File: config.mk
export PLATFORM = ihp-sg13g2
export DESIGN_NAME = inval_line_coalescer
export DESIGN_NICKNAME = d
export VERILOG_FILES = /design/src/rtl/inval_coalesce_pkg.sv /design/src/rtl/inval_cam_fifo.sv /design/src/rtl/inval_line_coalescer.sv
export SDC_FILE = /design/constraint.sdc
export NUM_CORES = 1
export LEC_CHECK = 0
export BUFFER_PORTS_ARGS = -buffer_cell sg13g2_buf_4
export CAP_MARGIN = 20
export CORE_UTILIZATION = 33
export DETAILED_ROUTE_END_ITERATION = 16
export SYNTH_ARGS = -nofsm -noshare
export SYNTH_HDL_FRONTEND = slang
export SYNTH_HIERARCHICAL = 1
export SYNTH_SLANG_ARGS = --single-unit
File: constraint.sdc
create_clock -name clk_i -period 2.3 [get_ports clk_i]
set_clock_uncertainty 0.2 [all_clocks]
set_input_delay 0.46 -clock clk_i [delete_from_list [all_inputs] [get_ports clk_i]]
set_output_delay 0.46 -clock clk_i [all_outputs]
set_load 0.03 [all_outputs]
File: src/rtl/inval_coalesce_pkg.sv
// Shared constants and helpers for the invalidation-line coalescer.
package inval_coalesce_pkg;

    localparam int unsigned StatsCntWidth = 32;

    function automatic int unsigned line_offset_bits(input int unsigned line_width);
        return $clog2(line_width);
    endfunction

endpackage

File: src/rtl/inval_cam_fifo.sv
// Depth-entry circular FIFO of line addresses with a parallel compare against all valid entries.
module inval_cam_fifo #(
    parameter int unsigned Depth = 4,
    parameter int unsigned Width = 60
) (
    input  logic                    clk_i,
    input  logic                    rst_ni,
    input  logic                    push_i,
    input  logic [Width-1:0]        push_line_i,
    input  logic                    pop_i,
    input  logic                    head_excl_i,
    input  logic [Width-1:0]        cmp_line_i,
    output logic                    match_o,
    output logic [Width-1:0]        head_line_o,
    output logic                    full_o,
    output logic                    empty_o,
    output logic [$clog2(Depth):0]  count_o
);

    localparam int unsigned PtrW = $clog2(Depth);
    localparam int unsigned CntW = PtrW + 1;

    typedef struct packed {
        logic             vld;
        logic [Width-1:0] line;
    } entry_t;

    entry_t          entries_q [Depth];
    entry_t          entries_d [Depth];
    logic [PtrW-1:0] wptr_q, wptr_d;
    logic [PtrW-1:0] rptr_q, rptr_d;
    logic [CntW-1:0] count_q, count_d;

    assign empty_o     = (count_q == '0);
    assign full_o      = (count_q == CntW'(Depth));
    assign count_o     = count_q;
    assign head_line_o = empty_o ? '0 : entries_q[rptr_q].line;

    // The head is left out of the compare when it is leaving this cycle.
    always_comb begin
        match_o = 1'b0;
        for (int unsigned i = 0; i < Depth; i++) begin
            if (entries_q[i].vld && (entries_q[i].line == cmp_line_i) &&
                !(head_excl_i && (PtrW'(i) == rptr_q))) begin
                match_o = 1'b1;
            end
        end
    end

    always_comb begin
        entries_d = entries_q;
        wptr_d    = wptr_q;
        rptr_d    = rptr_q;
        count_d   = count_q + CntW'(push_i) - CntW'(pop_i);
        if (pop_i) begin
            entries_d[rptr_q].vld = 1'b0;
            rptr_d                = rptr_q + 1'b1;
        end
        if (push_i) begin
            entries_d[wptr_q] = '{vld: 1'b1, line: push_line_i};
            wptr_d            = wptr_q + 1'b1;
        end
    end

    always_ff @(posedge clk_i or negedge rst_ni) begin
        if (!rst_ni) begin
            for (int unsigned i = 0; i < Depth; i++) begin
                entries_q[i] <= '0;
            end
            wptr_q  <= '0;
            rptr_q  <= '0;
            count_q <= '0;
        end else begin
            entries_q <= entries_d;
            wptr_q    <= wptr_d;
            rptr_q    <= rptr_d;
            count_q   <= count_d;
        end
    end

endmodule

File: src/rtl/inval_line_coalescer.sv
// Queues write invalidations as line addresses, merging duplicates already queued.
// Optional stats counters are enabled by defining INVAL_COALESCE_STATS_EN.
module inval_line_coalescer
    import inval_coalesce_pkg::*;
#(
    parameter int unsigned AddrWidth   = 64,
    parameter int unsigned L1LineWidth = 16,
    parameter int unsigned Depth       = 4
) (
    input  logic                    clk_i,
    input  logic                    rst_ni,
    input  logic                    en_i,
    input  logic [AddrWidth-1:0]    inval_addr_i,
    input  logic                    inval_valid_i,
    output logic                    inval_ready_o,
    output logic [AddrWidth-1:0]    inval_addr_o,
    output logic                    inval_valid_o,
    input  logic                    inval_ready_i,
    output logic [$clog2(Depth):0]  pending_o
`ifdef INVAL_COALESCE_STATS_EN
    ,
    output logic [StatsCntWidth-1:0] merged_cnt_o,
    output logic [StatsCntWidth-1:0] issued_cnt_o
`endif
);

    localparam int unsigned OffW  = line_offset_bits(L1LineWidth);
    localparam int unsigned LineW = AddrWidth - OffW;

    logic [LineW-1:0] in_line;
    logic [LineW-1:0] head_line;
    logic             match;
    logic             full;
    logic             empty;
    logic             pop;
    logic             push;
    logic             unused_off;

    assign in_line    = inval_addr_i[AddrWidth-1:OffW];
    assign unused_off = ^inval_addr_i[OffW-1:0];

    assign inval_valid_o = !empty;
    assign inval_addr_o  = {head_line, {OffW{1'b0}}};
    assign pop           = inval_valid_o && inval_ready_i;
    assign inval_ready_o = !en_i || match || !full || pop;
    // Disabled requests are acknowledged and dropped; matches are absorbed.
    assign push          = inval_valid_i && inval_ready_o && en_i && !match;

    inval_cam_fifo #(
        .Depth (Depth),
        .Width (LineW)
    ) u_cam_fifo (
        .clk_i       (clk_i),
        .rst_ni      (rst_ni),
        .push_i      (push),
        .push_line_i (in_line),
        .pop_i       (pop),
        .head_excl_i (pop),
        .cmp_line_i  (in_line),
        .match_o     (match),
        .head_line_o (head_line),
        .full_o      (full),
        .empty_o     (empty),
        .count_o     (pending_o)
    );

`ifdef INVAL_COALESCE_STATS_EN
    logic [StatsCntWidth-1:0] merged_cnt_q, merged_cnt_d;
    logic [StatsCntWidth-1:0] issued_cnt_q, issued_cnt_d;
    logic                     merge;

    assign merge        = inval_valid_i && en_i && match;
    assign merged_cnt_o = merged_cnt_q;
    assign issued_cnt_o = issued_cnt_q;

    always_comb begin
        merged_cnt_d = merged_cnt_q;
        issued_cnt_d = issued_cnt_q;
        if (merge && (merged_cnt_q != '1)) begin
            merged_cnt_d = merged_cnt_q + 1'b1;
        end
        if (pop && (issued_cnt_q != '1)) begin
            issued_cnt_d = issued_cnt_q + 1'b1;
        end
    end

    always_ff @(posedge clk_i or negedge rst_ni) begin
        if (!rst_ni) begin
            merged_cnt_q <= '0;
            issued_cnt_q <= '0;
        end else begin
            merged_cnt_q <= merged_cnt_d;
            issued_cnt_q <= issued_cnt_d;
        end
    end
`endif

`ifndef SYNTHESIS
    a_no_overflow : assert property (@(posedge clk_i) disable iff (!rst_ni)
        (push && full) |-> pop);
    a_addr_stable : assert property (@(posedge clk_i) disable iff (!rst_ni)
        (inval_valid_o && !inval_ready_i) |=> $stable(inval_addr_o));
    a_pending_max : assert property (@(posedge clk_i) disable iff (!rst_ni)
        pending_o <= ($clog2(Depth) + 1)'(Depth));
`endif

endmodule

Word level (Yosys, flattened, before mapping)

Cells that the tools add are included.

Flip-flop bits (word level): 251
Bits in latches: 0
RAM bits: 0
Bits in read-only memories: 0
Input port bits: 69
Output and inout port bits: 69
Memories kept: 0

$add $sub $neg: 4
$mul: 0
Divide/modulo/power cells: 0
Order comparisons: 4
Eq/ne operators: 8
Shift operators: 0
Muxes and demuxes: 16
Bitwise operators: 2
Reduce and logical (&&, ||, !) cells: 31

Operator list:

| cell                | number |
|---|---|
| $bwmux 244          | 2 |
| $mux 244            | 2 |
| $demux 61 s2        | 2 |
| $eq 60x60->1        | 4 |
| $mux 60             | 3 |
| $bmux 61 s2         | 1 |
| $mux 61             | 2 |
| $logic_and 1x1->1   | 18 |
| $logic_not 1->1     | 8 |
| $ge 3x3->1 const B  | 2 |
| $lt 3x1->1 const B  | 2 |
| $not 2->3           | 2 |
| $add 2x1->2 const B | 2 |
| $eq 2x2->1 const A  | 2 |
| $mux 1              | 4 |
| $add 3x1->3         | 1 |
| $eq 3x3->1 const B  | 1 |
| $logic_not 3->1     | 1 |
| $logic_or 1x1->1    | 3 |
| $sub 3x1->3         | 1 |
| $eq 1x2->1 const A  | 1 |
| $logic_not 2->1     | 1 |

Depth between registers and ports, before layout

Gate-level depths: netlist of run 1.

Depth in word-level cells: 18
Gate-level depth with buffers: 19
Mapped depth without buffers: 14

By module

The synthesis of run 1 kept the hierarchy.

By module, submodules not included:

| module               | times used | cells each | area each (um^2) |
|---|---|---|---|
| inval_cam_fifo       | 1          | 1,213      | 25,533.2 |
| inval_line_coalescer | 1          | 12         | 99.8 |

Least setup slack after synthesis of run 1

OpenSTA, ideal clock, no wires.

Path kind: register -> register
Start point: register u_cam_fifo.count_q[0] (netlist: u_cam_fifo/count_o[0])
End point: register u_cam_fifo/entries_q[57] (netlist bit)
Library setup time: 0.122 ns
Arrival time: 2.150 ns
Slack: -0.172 ns
Cell stages (with the launch flop): 18
Buffers on the path: 5
Clock period less this slack: 2.472 ns
Cells stage by stage: dfrbpq_1 > nor3_1 > buf_1 > buf_1 > nand2b_2 > inv_1 > nand3_1 > nand4_1 > nor4_2 > nand4_1 > nand4_1 > nand3b_1 > a21oi_1 > buf_8 > nand3_1 > buf_1 > buf_1 > mux2_1

Cells in the longest elaborated chain, start to end: 17

RTL lines:

| item                            | RTL line                   | source |
|---|---|---|
| start, declared                 | inval_cam_fifo.sv:32       | `logic [CntW-1:0] count_q, count_d;` |
| start signal, assigned          | inval_cam_fifo.sv:77       | `count_q <= count_d;` |
| $logic_not 3->1 *               | inval_cam_fifo.sv:34       | `assign empty_o = (count_q == '0);` |
| net empty                       | inval_line_coalescer.sv:34 | `logic empty;` |
| $logic_not 1->1 *               | inval_line_coalescer.sv:42 | `assign inval_valid_o = !empty;` |
| $logic_and 1x1->1 *             | inval_line_coalescer.sv:44 | `assign pop = inval_valid_o && inval_ready_i;` |
| net pop                         | inval_line_coalescer.sv:35 | `logic pop;` |
| $logic_and 1x1->1               | inval_cam_fifo.sv:44       | `!(head_excl_i && (PtrW'(i) == rptr_q))) begin` |
| $logic_not 1->1                 | inval_cam_fifo.sv:44       |  |
| $logic_and 1x1->1               | inval_cam_fifo.sv:43       | `if (entries_q[i].vld && (entries_q[i].line == cmp_line_i) &&` |
| $mux 1 (3 in series)            | inval_cam_fifo.sv:43       |  |
| $mux 1 *                        | inval_cam_fifo.sv:43       |  |
| net match                       | inval_line_coalescer.sv:32 | `logic match;` |
| $logic_or 1x1->1 (3 in series)  | inval_line_coalescer.sv:45 | `assign inval_ready_o = !en_i \|\| match \|\| !full \|\| pop;` |
| $logic_and 1x1->1 (2 in series) | inval_line_coalescer.sv:47 | `assign push = inval_valid_i && inval_ready_o && en_i && !match;` |
| $logic_and 1x1->1 *             | inval_line_coalescer.sv:47 |  |
| net push                        | inval_line_coalescer.sv:36 | `logic push;` |
| $mux 244 *                      | inval_cam_fifo.sv:59       | `if (push_i) begin` |
| end signal, assigned            | inval_cam_fifo.sv:74       | `entries_q <= entries_d;` |
| end, declared                   | inval_cam_fifo.sv:28       | `entry_t entries_q [Depth];` |

The timed path passes the listed nets; every way through them passes the cells marked *.
A chain may end at the register's enable or synchronous reset.

Final worst setup path of run 1

Start point: input port inval_addr_i[9]
End point: register u_cam_fifo/entries_q[80] (netlist bit)

Cells in the longest elaborated chain, start to end: 14

RTL lines:

| item                            | RTL line                   | source |
|---|---|---|
| start, declared                 | inval_line_coalescer.sv:13 | `input logic [AddrWidth-1:0] inval_addr_i,` |
| $eq 60x60->1                    | inval_cam_fifo.sv:43       |  |
| $logic_and 1x1->1 (2 in series) | inval_cam_fifo.sv:43       |  |
| $mux 1 (3 in series)            | inval_cam_fifo.sv:43       |  |
| $mux 1 *                        | inval_cam_fifo.sv:43       |  |
| net match                       | inval_line_coalescer.sv:32 |  |
| $logic_or 1x1->1 (3 in series)  | inval_line_coalescer.sv:45 |  |
| $logic_and 1x1->1 (2 in series) | inval_line_coalescer.sv:47 |  |
| $logic_and 1x1->1 *             | inval_line_coalescer.sv:47 |  |
| net push                        | inval_line_coalescer.sv:36 |  |
| $mux 244 *                      | inval_cam_fifo.sv:59       |  |

Marks and branches as above.

==> summary.txt, run 1 <==
Run status
  • Status: complete, but fails checks
  • Failing checks: setup timing

Job
  • Max-cap viol count: 0

Floorplanning
  • Tap cells: 0
  • Core Region: 0.0768 mm²
  • Starting Density: 33.4%
  • Ports: 138
  • Die area: slightly below 0.1 mm²
  • Die width: 314 µm
  • Row count: between 70 and 80
  • Die Span Y: ~310 µm

Drt
  • Vias per inst: 6.95
  • Routed vias: 11900
  • ANT nets after route: 0
  • Initial DRC Count: roughly 990
  • Metal2 wire length: approximately 35 mm
  • WL per Instance: 43.7 µm
  • Metal3 WL: 34.0 mm
  • Number of remaining DRC errors: 0
  • Post-Route WL: 75.0 mm
  • DR WL Metal4: 5.10 mm
  • Detailed Routing Iterations Pass 1: 4

Timing
  • RSZ-0062 raised after global routing: true
  • Slew @ Worst Pin: about 0.44 ns
  • Hold Vio Cnt, Final: 0
  • Final setup fails: ~250
  • Maximum operating frequency: 390 MHz
  • Tightest slew margin relative to the limit: 82.3%
  • Max-fanout violation count: 0
  • Final Critical Period: 2.56 ns
  • Slew Viols, Final: 0
  • Tcrit/Tclk final: 111%
  • Fin worst setup slack: -0.262 ns

Critical path
  • R2r endpoint: u_cam_fifo/entries_q[80]
  • Worst EP required: 2.24 ns
  • CP endpoint kind: register
  • Critical Path Source: inval_addr_i[9]
  • R2R cell count: 15
  • Crit path to: u_cam_fifo/entries_q[80]
  • CP Depth: 16
  • Cell breakdown of the critical path: buf_16 -> xor2_1 -> nor4_2 -> nand4_1 -> nor4_2 -> nand4_1 -> nand4_1 -> nand3b_1 -> a21oi_2 -> nor2b_2 -> buf_1 -> nand2_2 -> buf_8 -> buf_16 -> buf_16 -> mux2_1
  • CP Max Fanout: 8
  • Worst R2R Start: u_cam_fifo/entries_q[5]
  • Worst reg2reg setup slack: -0.20 ns
  • CP Buf/Inv Count: 5
  • Startpoint Class: input port
  • Critical path's slowest cell: nor4_2
  • Worst path max stage delay: 0.25 ns
  • Largest delay share family, worst path: simple AND/OR/NAND/NOR gates
  • Critical path data arrival time: 2.50 ns
  • Critical path class: input port to register

CTS
  • TritonCTS buffer count: 41
  • Clock Sinks: between 200 and 300
  • Clock transition at path regs: 0.02 ns
  • CTS H-tree depth: 3
  • Clock Tree Buf Depth: 3
  • Worst skew pair latency: 0.26 ns
  • CTS tree: built
  • Clk root buf: buf_16

Cells and area
  • Most frequent cells in the layout: buf_1, dfrbpq_1, mux2_1, buf_4, xnor2_1
  • Fin area: 0.0343 mm²
  • Share of cells above drive strength 1: 21.8%
  • Ant. Diodes: 0
  • Final Net Count: between 1500 and 2000
  • Leading cell type in the layout, fill and taps excluded: buf_1
  • Layout area overhead: 33.6%

Global route
  • First-pass GRT wire length: just over 100 mm
  • Vias in the first global route: 12100
  • Initial antenna violation count: 0
  • All-Layer GR Usage: 9.65%
  • Overflow after GRT: 0
  • Largest net degree at the start of global routing: 9

Yosys
  • Synth unique cells: 31
  • Sequential share of the synthesized area: a little under half
  • Synthesis-stage register bit count: 251
  • Number of synthesis warnings: 4
  • Mean post-synth cell area: 20.9 µm²
  • Synthesized area: 0.0256 mm²
  • Cell count after synthesis: between 1000 and 1500

Pwr
  • Leak: 2.98 µW
  • VDD IR max: 11.9 mV
  • Power per cell area: 722 mW/mm²
  • Tot Pwr: about 25000 µW

Placed design
  • DP Area: 0.0301 mm²
  • DP Wirelength: 60.1 mm
  • PortBufs: around 130
  • RePlAce Congestion: 0.618

Worst hold path
  • Min-Delay Path Class: register to register
==> how the worst min path moves through the flow <==
stage                     depth (start not counted)  slack [ns]                       from                        end
after global placement                            2        0.09   u_cam_fifo/entries_q[60]   u_cam_fifo/entries_q[60]
after detailed placement                          1         0.1       u_cam_fifo/wptr_q[0]       u_cam_fifo/wptr_q[0]
after global routing                              2        0.13  u_cam_fifo/entries_q[121]  u_cam_fifo/entries_q[121]
after CTS                                         2        0.12  u_cam_fifo/entries_q[243]  u_cam_fifo/entries_q[243]
after floorplan                                   2        0.07   u_cam_fifo/entries_q[60]   u_cam_fifo/entries_q[60]
final                                             2        0.12   u_cam_fifo/entries_q[60]   u_cam_fifo/entries_q[60]
==> final cells by class <==
| class | instances | area, µm² |
|---|---|---|
| multi-input combinational | 769 | 12000 |
| sequential | 251 | 12300 |
| tie | 4 | 29.0 |
| inverter | 122 | 668 |
| timing repair buffer | 529 | 7380 |
| clock buffer | 42 | 1910 |
| fill | 4342 | 42600 |
==> per-layer routing <==
metal	vias to the layer above	share of wire (%)	GRT usage, %
Metal1	5593	-	-
Metal2	5735	47	22.5
Metal3	565	45	16.0
Metal4	44	6.8	0.688
Metal5	-	0.68	0.0666
==> stage by stage <==
step	worst slack, ns	utilization (%)	hold slack, ns	instances	setup TNS (ns)
final	-0.262	44.6	0.121	1717	-40.13
after global routing	-0.329	44.6	0.134	1717	-62.93
after CTS	-0.237	42.7	0.118	1703	-16.99
after detailed placement	-0.610	39.2	0.0980	1649	-130.48
after global placement	-0.576	39.2	0.0902	1649	-122.18
after floorplan	-0.00219	-	0.0744	1228	-0.109
==> Yosys cell counts <==
cell	number	area, µm²
nand2b_2	1	14.5
nand2_1	42	305
nor2_1	4	29.0
nor2b_1	63	572
mux4_1	60	2290
inv_1	121	659
nor3_2	1	16.3
inv_2	1	7.26
xnor2_1	127	1840
buf_4	15	218
nor3_1	3	27.2
mux2_1	204	3700
o21ai_1	49	445
buf_8	8	189
a21oi_1	7	63.5
dfrbpq_1	251	12300
buf_1	24	174
and2_1	1	9.07
xor2_1	38	552
or4_1	1	14.5
nor4_2	6	131
nand3b_1	3	38.1
nand2b_1	9	81.6
a22oi_1	70	759
nor4_1	14	152
nand3_1	5	45.4
buf_2	35	318
nand4_1	57	621
and4_2	1	16.3
a221oi_1	3	43.5
tielo	1	7.26
==> flip-flops by register name, indices dropped and copies added, names as in the netlist <==
signal                flops
u_cam_fifo/count_o        3
u_cam_fifo/entries_q    244
u_cam_fifo/rptr_q         2
u_cam_fifo/wptr_q         2
==> cell families after synthesis <==
group	count (synthesis)	share of synthesized area [%]
AOI/OAI and AO/OA	129	5.11
xor gates and xnor gates	165	9.34
buffers and inverters	204	6.10
DFF	251	48.0
other	1	0.0283
muxes	264	23.4
and+or+nand+nor	211	8.08
==> where the power goes <==
part / total, µW / internal (µW) / switching, µW
combinational: 10400 / 5500 / 4930
clock: 4040 / 2660 / 1380
sequential: 10300 / 8900 / 1370
total: 24700 / 17100 / 7680
==> worst register-to-register path, stage delays in order, from the launching register on <==
cell and delay, ns:
dfrbpq_1 0.18, xor2_1 0.17, nor4_2 0.25, nand4_1 0.22
nor4_2 0.19, nand4_1 0.14, nand4_1 0.14, nand3b_1 0.11
a21oi_2 0.05, nor2b_2 0.11, buf_1 0.08, nand2_2 0.06
buf_8 0.10, buf_16 0.10, buf_16 0.09, mux2_1 0.16
==> repair_timing <==
| action | 4_1_cts | 5_1_grt |
|---|---|---|
| resized for setup | 65 | 131 |
| setup buffers | 14 | 18 |
| gates cloned | 0 | 0 |
| setup endpoints to repair | 284 | 278 |
| hold buffers | 0 | 0 |
| pin swaps | 11 | 23 |
Note: power is estimated with default switching activity, not from simulation.
==> run 2: changes to the inputs <==
--- a/config.mk
+++ b/config.mk
@@ -5,10 +5,12 @@
 export SDC_FILE = /design/constraint.sdc
 export NUM_CORES = 1
 export LEC_CHECK = 0
+export ABC_AREA = 1
 export BUFFER_PORTS_ARGS = -buffer_cell sg13g2_buf_4
 export CAP_MARGIN = 20
 export CORE_UTILIZATION = 33
 export DETAILED_ROUTE_END_ITERATION = 16
+export RECOVER_POWER = 25
 export SYNTH_ARGS = -nofsm -noshare
 export SYNTH_HDL_FRONTEND = slang
 export SYNTH_HIERARCHICAL = 1
==> summary.txt, run 2 <==
Pwr
  • Tot Pwr: 24600 µW
  • Leak: roughly 3.6 µW
  • VDD IR max: 13.6 mV
  • Power per cell area: 626 mW/mm²

Timing
  • Max-fanout violation count: 0
  • Min Hold Slack: between 0.1 and 0.15 ns
  • Hold Vio Cnt, Final: 0
  • Maximum operating frequency: 431 MHz
  • Fin worst setup slack: -0.0224 ns
  • Final setup fails: 5
  • Slew Viols, Final: 0
  • RSZ-0062 raised after global routing: true
  • Tcrit/Tclk final: 101%
  • Tightest slew margin relative to the limit: between 80% and 90%
  • Final Critical Period: 2.32 ns
  • Slew @ Worst Pin: around 0.31 ns

Yosys
  • Sequential share of the synthesized area: 40.4%
  • Area leader, netlist: dfrbpq_1
  • Count leader, synth: nand2_1
  • Post-synth top area share: slightly above 40%
  • Synthesized area: 0.0305 mm²
  • Cell count after synthesis: 2103
  • Synth unique cells: 29
  • Synthesis-stage register bit count: 251
  • Synth area leaders: dfrbpq_1, nand2_1, o21ai_1
  • Commonest cells in the netlist: nand2_1, o21ai_1, nor2_1, dfrbpq_1, nor2_2
  • Top FF cell, synth: dfrbpq_1
  • Mean post-synth cell area: 14.5 µm²
  • Number of synthesis warnings: 4

CTS
  • Worst skew pair latency: 0.27 ns
  • Clock Tree Buf Depth: 3
  • Count of hold-fix buffers inserted at cts: 0
  • TritonCTS buffer count: 41
  • Clk root buf: buf_16
  • CTS tree: built
  • Clock Sinks: 251
  • Clock transition at path regs: about 0.03 ns
  • CTS H-tree depth: 3

Global route
  • Largest net degree at the start of global routing: 9
  • Overflow after GRT: 0
  • Initial antenna violation count: 0
  • First-pass GRT wire length: 127 mm
  • All-Layer GR Usage: 9.90%
  • Vias in the first global route: 15600

Floorplanning
  • Core Region: 0.0906 mm²
  • Ports: 138
  • Die width: 339 µm
  • Row count: 79
  • Starting Density: between 30% and 40%
  • Die area: 0.115 mm²
  • Die Span Y: 339 µm
  • Tap cells: 0

Drt
  • Initial DRC Count: 1468
  • WL per Instance: around 37 µm
  • Vias per inst: 6.56
  • Routed vias: 16600
  • ANT nets after route: 0
  • Post-Route WL: 93.1 mm
  • Number of remaining DRC errors: 0
  • Detailed Routing Iterations Pass 1: 5

Worst hold path
  • Min-Delay Path Class: register to register

Critical path
  • Critical path data arrival time: 1.66 ns
  • CP Max Fanout: 4
  • Critical path class: input port to primary output
  • Worst EP required: around 1.6 ns
  • CP endpoint kind: primary output
  • Startpoint Class: input port

Job
  • Max-cap viol count: 0

Cells and area
  • Ant. Diodes: 0
  • Top reg by flops: u_cam_fifo/entries_q
  • Register Area: 0.0123 mm²
  • Filler-free cell count of the finished design: about 2500
  • Most frequent cells in the layout: nand2_1, o21ai_1, nor2_1, dfrbpq_1, buf_1
  • Final core occ: a little over two fifths
  • Share of cells above drive strength 1: between 30% and 40%
  • Largest register FFs: 244
  • Leading cell type in the layout, fill and taps excluded: nand2_1
  • Layout area overhead: 29.2%
  • Final Net Count: 2594
  • Filler cells: between 5000 and 6000
  • Multi-input logic area: approximately 0.014 mm²

Run status
  • Failing checks: setup timing
  • Status: complete, but fails checks

Placed design
  • RePlAce Congestion: ~0.56
  • Cells after DPL: 2432
  • PortBufs: 129
  • DP Worst Slack: -0.438 ns
  • DP Wirelength: ~75 mm
run 2: power breakdown:
group          switching (µW)  total (µW)  internal [µW]
Clock                    1380        4040           2660
Combinational            5530       10200           4650
Sequential               1740       10400           8690
Total                    8640       24600          16000
run 2: timing repair:
| item | in CTS | in global routing |
|---|---|---|
| endpoints found under the setup margin | 295 | 297 |
| pin swaps | 11 | 34 |
| setup buffers | 2 | 59 |
| resized for setup | 37 | 350 |
run 2: stage by stage:
| step | cell area (µm²) | setup TNS [ns] |
|---|---|---|
| CTS | 35200 | -0.0659 |
| detailed placement | 33200 | -93.03 |
| global route | 39300 | -19.49 |
| finish | 39300 | -0.0684 |
| global placement | 33200 | -89.66 |
| floorplan | 30500 | 0 |
run 2: critical path, cell delays in order:
cell and delay [ns]:
buf_4 0.07, buf_8 0.08, inv_4 0.03, nor2_1 0.03, a21oi_2 0.06, nand2_1 0.13
nor2_1 0.15, nand2_1 0.10, nor2_2 0.08, nand2_2 0.05, nor2_2 0.06, nor2_2 0.04
nand2_2 0.07, buf_2 0.09, nor2b_2 0.03, nand2_2 0.04, buf_8 0.08
run 2: final cells by class:
| class | instances | area share, % |
|---|---|---|
| flip-flops and latches | 251 | 31.3 |
| tie cells | 4 | 0.0738 |
| inverters | 191 | 4.38 |
| multi-input cells | 1508 | 35.5 |
| repair buffers | 528 | 23.9 |
| clock buffers | 42 | 4.84 |
run 2: final timing paths:
kind | from | endpoint | slack, ns | cells after the start
worst max-delay path | inval_addr_i[8] | inval_ready_o | -0.02 | 17
min in group asynchronous | rst_ni | u_cam_fifo/entries_q[198] | 0.52 | 2
worst min register to register | u_cam_fifo/entries_q[238] | u_cam_fifo/entries_q[238] | 0.11 | 2
worst max register to register | u_cam_fifo/entries_q[69] | u_cam_fifo/entries_q[147] | 0 | 21
max in group asynchronous | rst_ni | u_cam_fifo/entries_q[228] | 0.59 | 4
worst min-delay path | u_cam_fifo/entries_q[238] | u_cam_fifo/entries_q[238] | 0.11 | 2
run 2: per-layer routing:
layer | track usage, % | share of wire, % | wire length [µm] | up-vias
Metal1 | - | - | - | 7792
Metal2 | 23.4 | 48 | 44300 | 7960
Metal3 | 16.4 | 45 | 41800 | 785
Metal4 | 0.425 | 7.3 | 6760 | 24
Metal5 | 0.0207 | 0.28 | 261 | -
run 2: cell families after synthesis:
group | share of synthesized area (%)
flip-flops | 40.4
AND/OR/NAND/NOR | 26.6
AO/OA/AOI/OAI | 15.3
other | 0.0238
XOR/XNOR | 2.62
buffers and inverters | 15.1
==> run 3: changes to the inputs <==
--- a/config.mk
+++ b/config.mk
@@ -8,10 +8,9 @@
 export ABC_AREA = 1
 export BUFFER_PORTS_ARGS = -buffer_cell sg13g2_buf_4
 export CAP_MARGIN = 20
-export CORE_UTILIZATION = 33
+export CORE_UTILIZATION = 35
 export DETAILED_ROUTE_END_ITERATION = 16
 export RECOVER_POWER = 25
 export SYNTH_ARGS = -nofsm -noshare
 export SYNTH_HDL_FRONTEND = slang
-export SYNTH_HIERARCHICAL = 1
 export SYNTH_SLANG_ARGS = --single-unit
==> summary.txt, run 3 <==
Run status
  • Status: complete, but fails checks
  • Failing checks: setup timing

Global route
  • Initial antenna violation count: 0
  • First-pass GRT wire length: between 100 and 150 mm
  • Busiest grt layer: Metal2
  • Metal3 Use GR: 13.9%
  • Vias in the first global route: 13800
  • Largest net degree at the start of global routing: 9
  • Global routing Metal4 resource utilization: 0.175%
  • All-Layer GR Usage: 8.71%
  • Grt Metal2 use: a little over a fifth
  • Overflow after GRT: 0

Critical path
  • Critical path's slowest cell: nand3_1
  • CP endpoint kind: primary output
  • Worst EP required: about 1.6 ns
  • Worst reg2reg setup slack: 0.12 ns
  • Critical path data arrival time: 1.67 ns
  • Critical path class: input port to primary output
  • Largest delay share family, worst path: simple AND/OR/NAND/NOR gates
  • Cell breakdown of the critical path: buf_16 -> xnor2_1 -> nand3_1 -> nor3_2 -> nand2_2 -> nor2b_2 -> nand3_1 -> nand2_1 -> nor2_2 -> buf_8 -> nand2_2 -> buf_8
  • Worst path max stage delay: ~0.26 ns
  • CP Buf/Inv Count: 3
  • Startpoint Class: input port
  • CP Max Fanout: 2

Yosys
  • Count leader, synth: nand2_1
  • Area leader, netlist: dfrbpq_1
  • Post-synth top area share: between 40 and 50%
  • Cell count after synthesis: 1771
  • Sequential share of the synthesized area: 44.3%
  • Commonest cells in the netlist: nand2_1, dfrbpq_1, nand2_2, xnor2_1, nand4_1
  • Number of synthesis warnings: 1
  • Mean post-synth cell area: about 16 µm²
  • Synth area leaders: dfrbpq_1, xnor2_1, nand2_1
  • Synth unique cells: 28
  • Synthesized area: approximately 0.028 mm²
  • Top FF cell, synth: dfrbpq_1
  • Synthesis-stage register bit count: 251

Drt
  • Number of remaining DRC errors: 0
  • DR WL Metal4: ~2.5 mm
  • Metal3 WL: 30.0 mm
  • Post-Route WL: 67.1 mm
  • Detailed Routing Iterations Pass 1: 5
  • Routed vias: about 13000
  • Vias per inst: 6.38
  • ANT nets after route: 0
  • Metal2 wire length: 34.6 mm
  • Initial DRC Count: 764
  • WL per Instance: 31.9 µm

Floorplanning
  • Die Span Y: 317 µm
  • Row count: 74
  • Core Region: 0.0787 mm²
  • Ports: 138
  • Die width: 317 µm
  • Starting Density: 35.3%
  • Tap cells: 0
  • Die area: between 0.1 and 0.15 mm²

Timing
  • Hold Vio Cnt, Final: 0
  • Slew Viols, Final: 0
  • Tcrit/Tclk final: 101%
  • Fin worst setup slack: -0.0304 ns
  • Min Hold Slack: ~0.10 ns
  • Tightest slew margin relative to the limit: 87.6%
  • Final setup fails: 1
  • Final setup TNS: -0.0304 ns
  • Final Critical Period: 2.33 ns
  • Slew @ Worst Pin: 0.310 ns
  • Max-fanout violation count: 0
  • RSZ-0062 raised after global routing: true
  • Maximum operating frequency: between 400 and 500 MHz

Cells and area
  • Filler-free cell count of the finished design: between 2000 and 2500
  • Filler cells: between 4000 and 5000
  • Most frequent cells in the layout: nand2_1, dfrbpq_1, buf_1, nand2_2, xnor2_1
  • Multi-input logic area: 0.0130 mm²
  • Layout area overhead: 19.4%
  • Register Area: 0.0123 mm²
  • Leading cell type in the layout, fill and taps excluded: nand2_1
  • Final Net Count: 2175
  • Ant. Diodes: 0
  • Share of cells above drive strength 1: 24.0%
  • Largest register FFs: 244
  • Top reg by flops: u_cam_fifo.entries_q

CTS
  • CTS H-tree depth: 3
  • Clk root buf: buf_16
  • Clock Sinks: 251
  • CTS tree: built
  • Count of hold-fix buffers inserted at cts: 0
  • Clock Tree Buf Depth: 3
  • Worst skew pair latency: between 0.2 and 0.3 ns
  • TritonCTS buffer count: 41
  • Clock transition at path regs: about 0.02 ns

Placed design
  • RePlAce Congestion: 0.486
  • PortBufs: roughly 130
  • DP Worst Slack: -0.355 ns
  • Cells after DPL: 2058
  • DP Wirelength: 54.1 mm

Job
  • Max-cap viol count: 0

Pwr
  • Leak: 3.07 µW
  • Tot Pwr: ~22000 µW
  • Power per cell area: between 600 and 700 mW/mm²
  • VDD IR max: 36.4 mV

Worst hold path
  • Min-Delay Path Class: register to register
[run 3: changes by cell type in the layout (fill, tap and decap cells not counted), moves of 81 or more]
cell	before	now
buf_16	139	47
nand4_1	0	126
nor2_1	250	58
nor2_2	173	4
o21ai_1	259	124
xnor2_1	52	150
xor2_1	3	84
[run 3: what timing repair did]
item,in CTS,in global routing
setup buffers,2,5
resized for setup,18,30
endpoints found under the setup margin,168,194
pin swaps,6,12
[run 3: path summary, 6_finish.rpt]
check	depth (start not counted)	to	from
setup reg to reg	17	u_cam_fifo.entries_q[239]	u_cam_fifo.entries_q[236]
setup / recovery	12	inval_ready_o	inval_addr_i[57]
hold / removal	2	u_cam_fifo.entries_q[191]	u_cam_fifo.entries_q[191]
hold reg to reg	2	u_cam_fifo.entries_q[191]	u_cam_fifo.entries_q[191]
max in group asynchronous	5	u_cam_fifo.entries_q[148]	rst_ni
min in group asynchronous	1	u_cam_fifo.entries_q[88]	rst_ni
[run 3: where the power goes]
group	switching [µW]	total (µW)	internal [µW]
Combinational	4650	8060	3410
Sequential	1270	9940	8680
Clock	1360	4020	2660
[run 3: cell type report]
type	count	share of cell area, %
Multi-Input combinational cell	1268	39.3
Sequential cell	251	37.1
Timing Repair Buffer	470	16.6
Clock buffer	42	5.75
Inverter	70	1.17
Tie cell	4	0.0876
[run 3: per-layer routing]
metal,vias up,part of all wire (%)
Metal2,6252,52
Metal1,6810,-
Metal3,362,45
Metal5,-,0.019
Metal4,4,3.7
[run 3: cells by family after synthesis]
group / synth area share, %
simple gates: 23.6
compound gates: 10.9
flops: 44.3
buf+inv: 8.99
xor+xnor: 12.2
other cells: 0.0261
[run 3: per-stage QoR]
stage,util [%],area [µm²]
finish,42.1,33100
global route,42.1,33100
CTS,42.0,33000
detailed placement,39.5,31100
global placement,39.5,31100
floorplan,-,27800
[run 3: tightest hold or removal path, cell delays in order, from the launching register on]
cell	delay (ns)
dfrbpq_1	0.19
nand2_1	0.05
o21ai_1	0.04
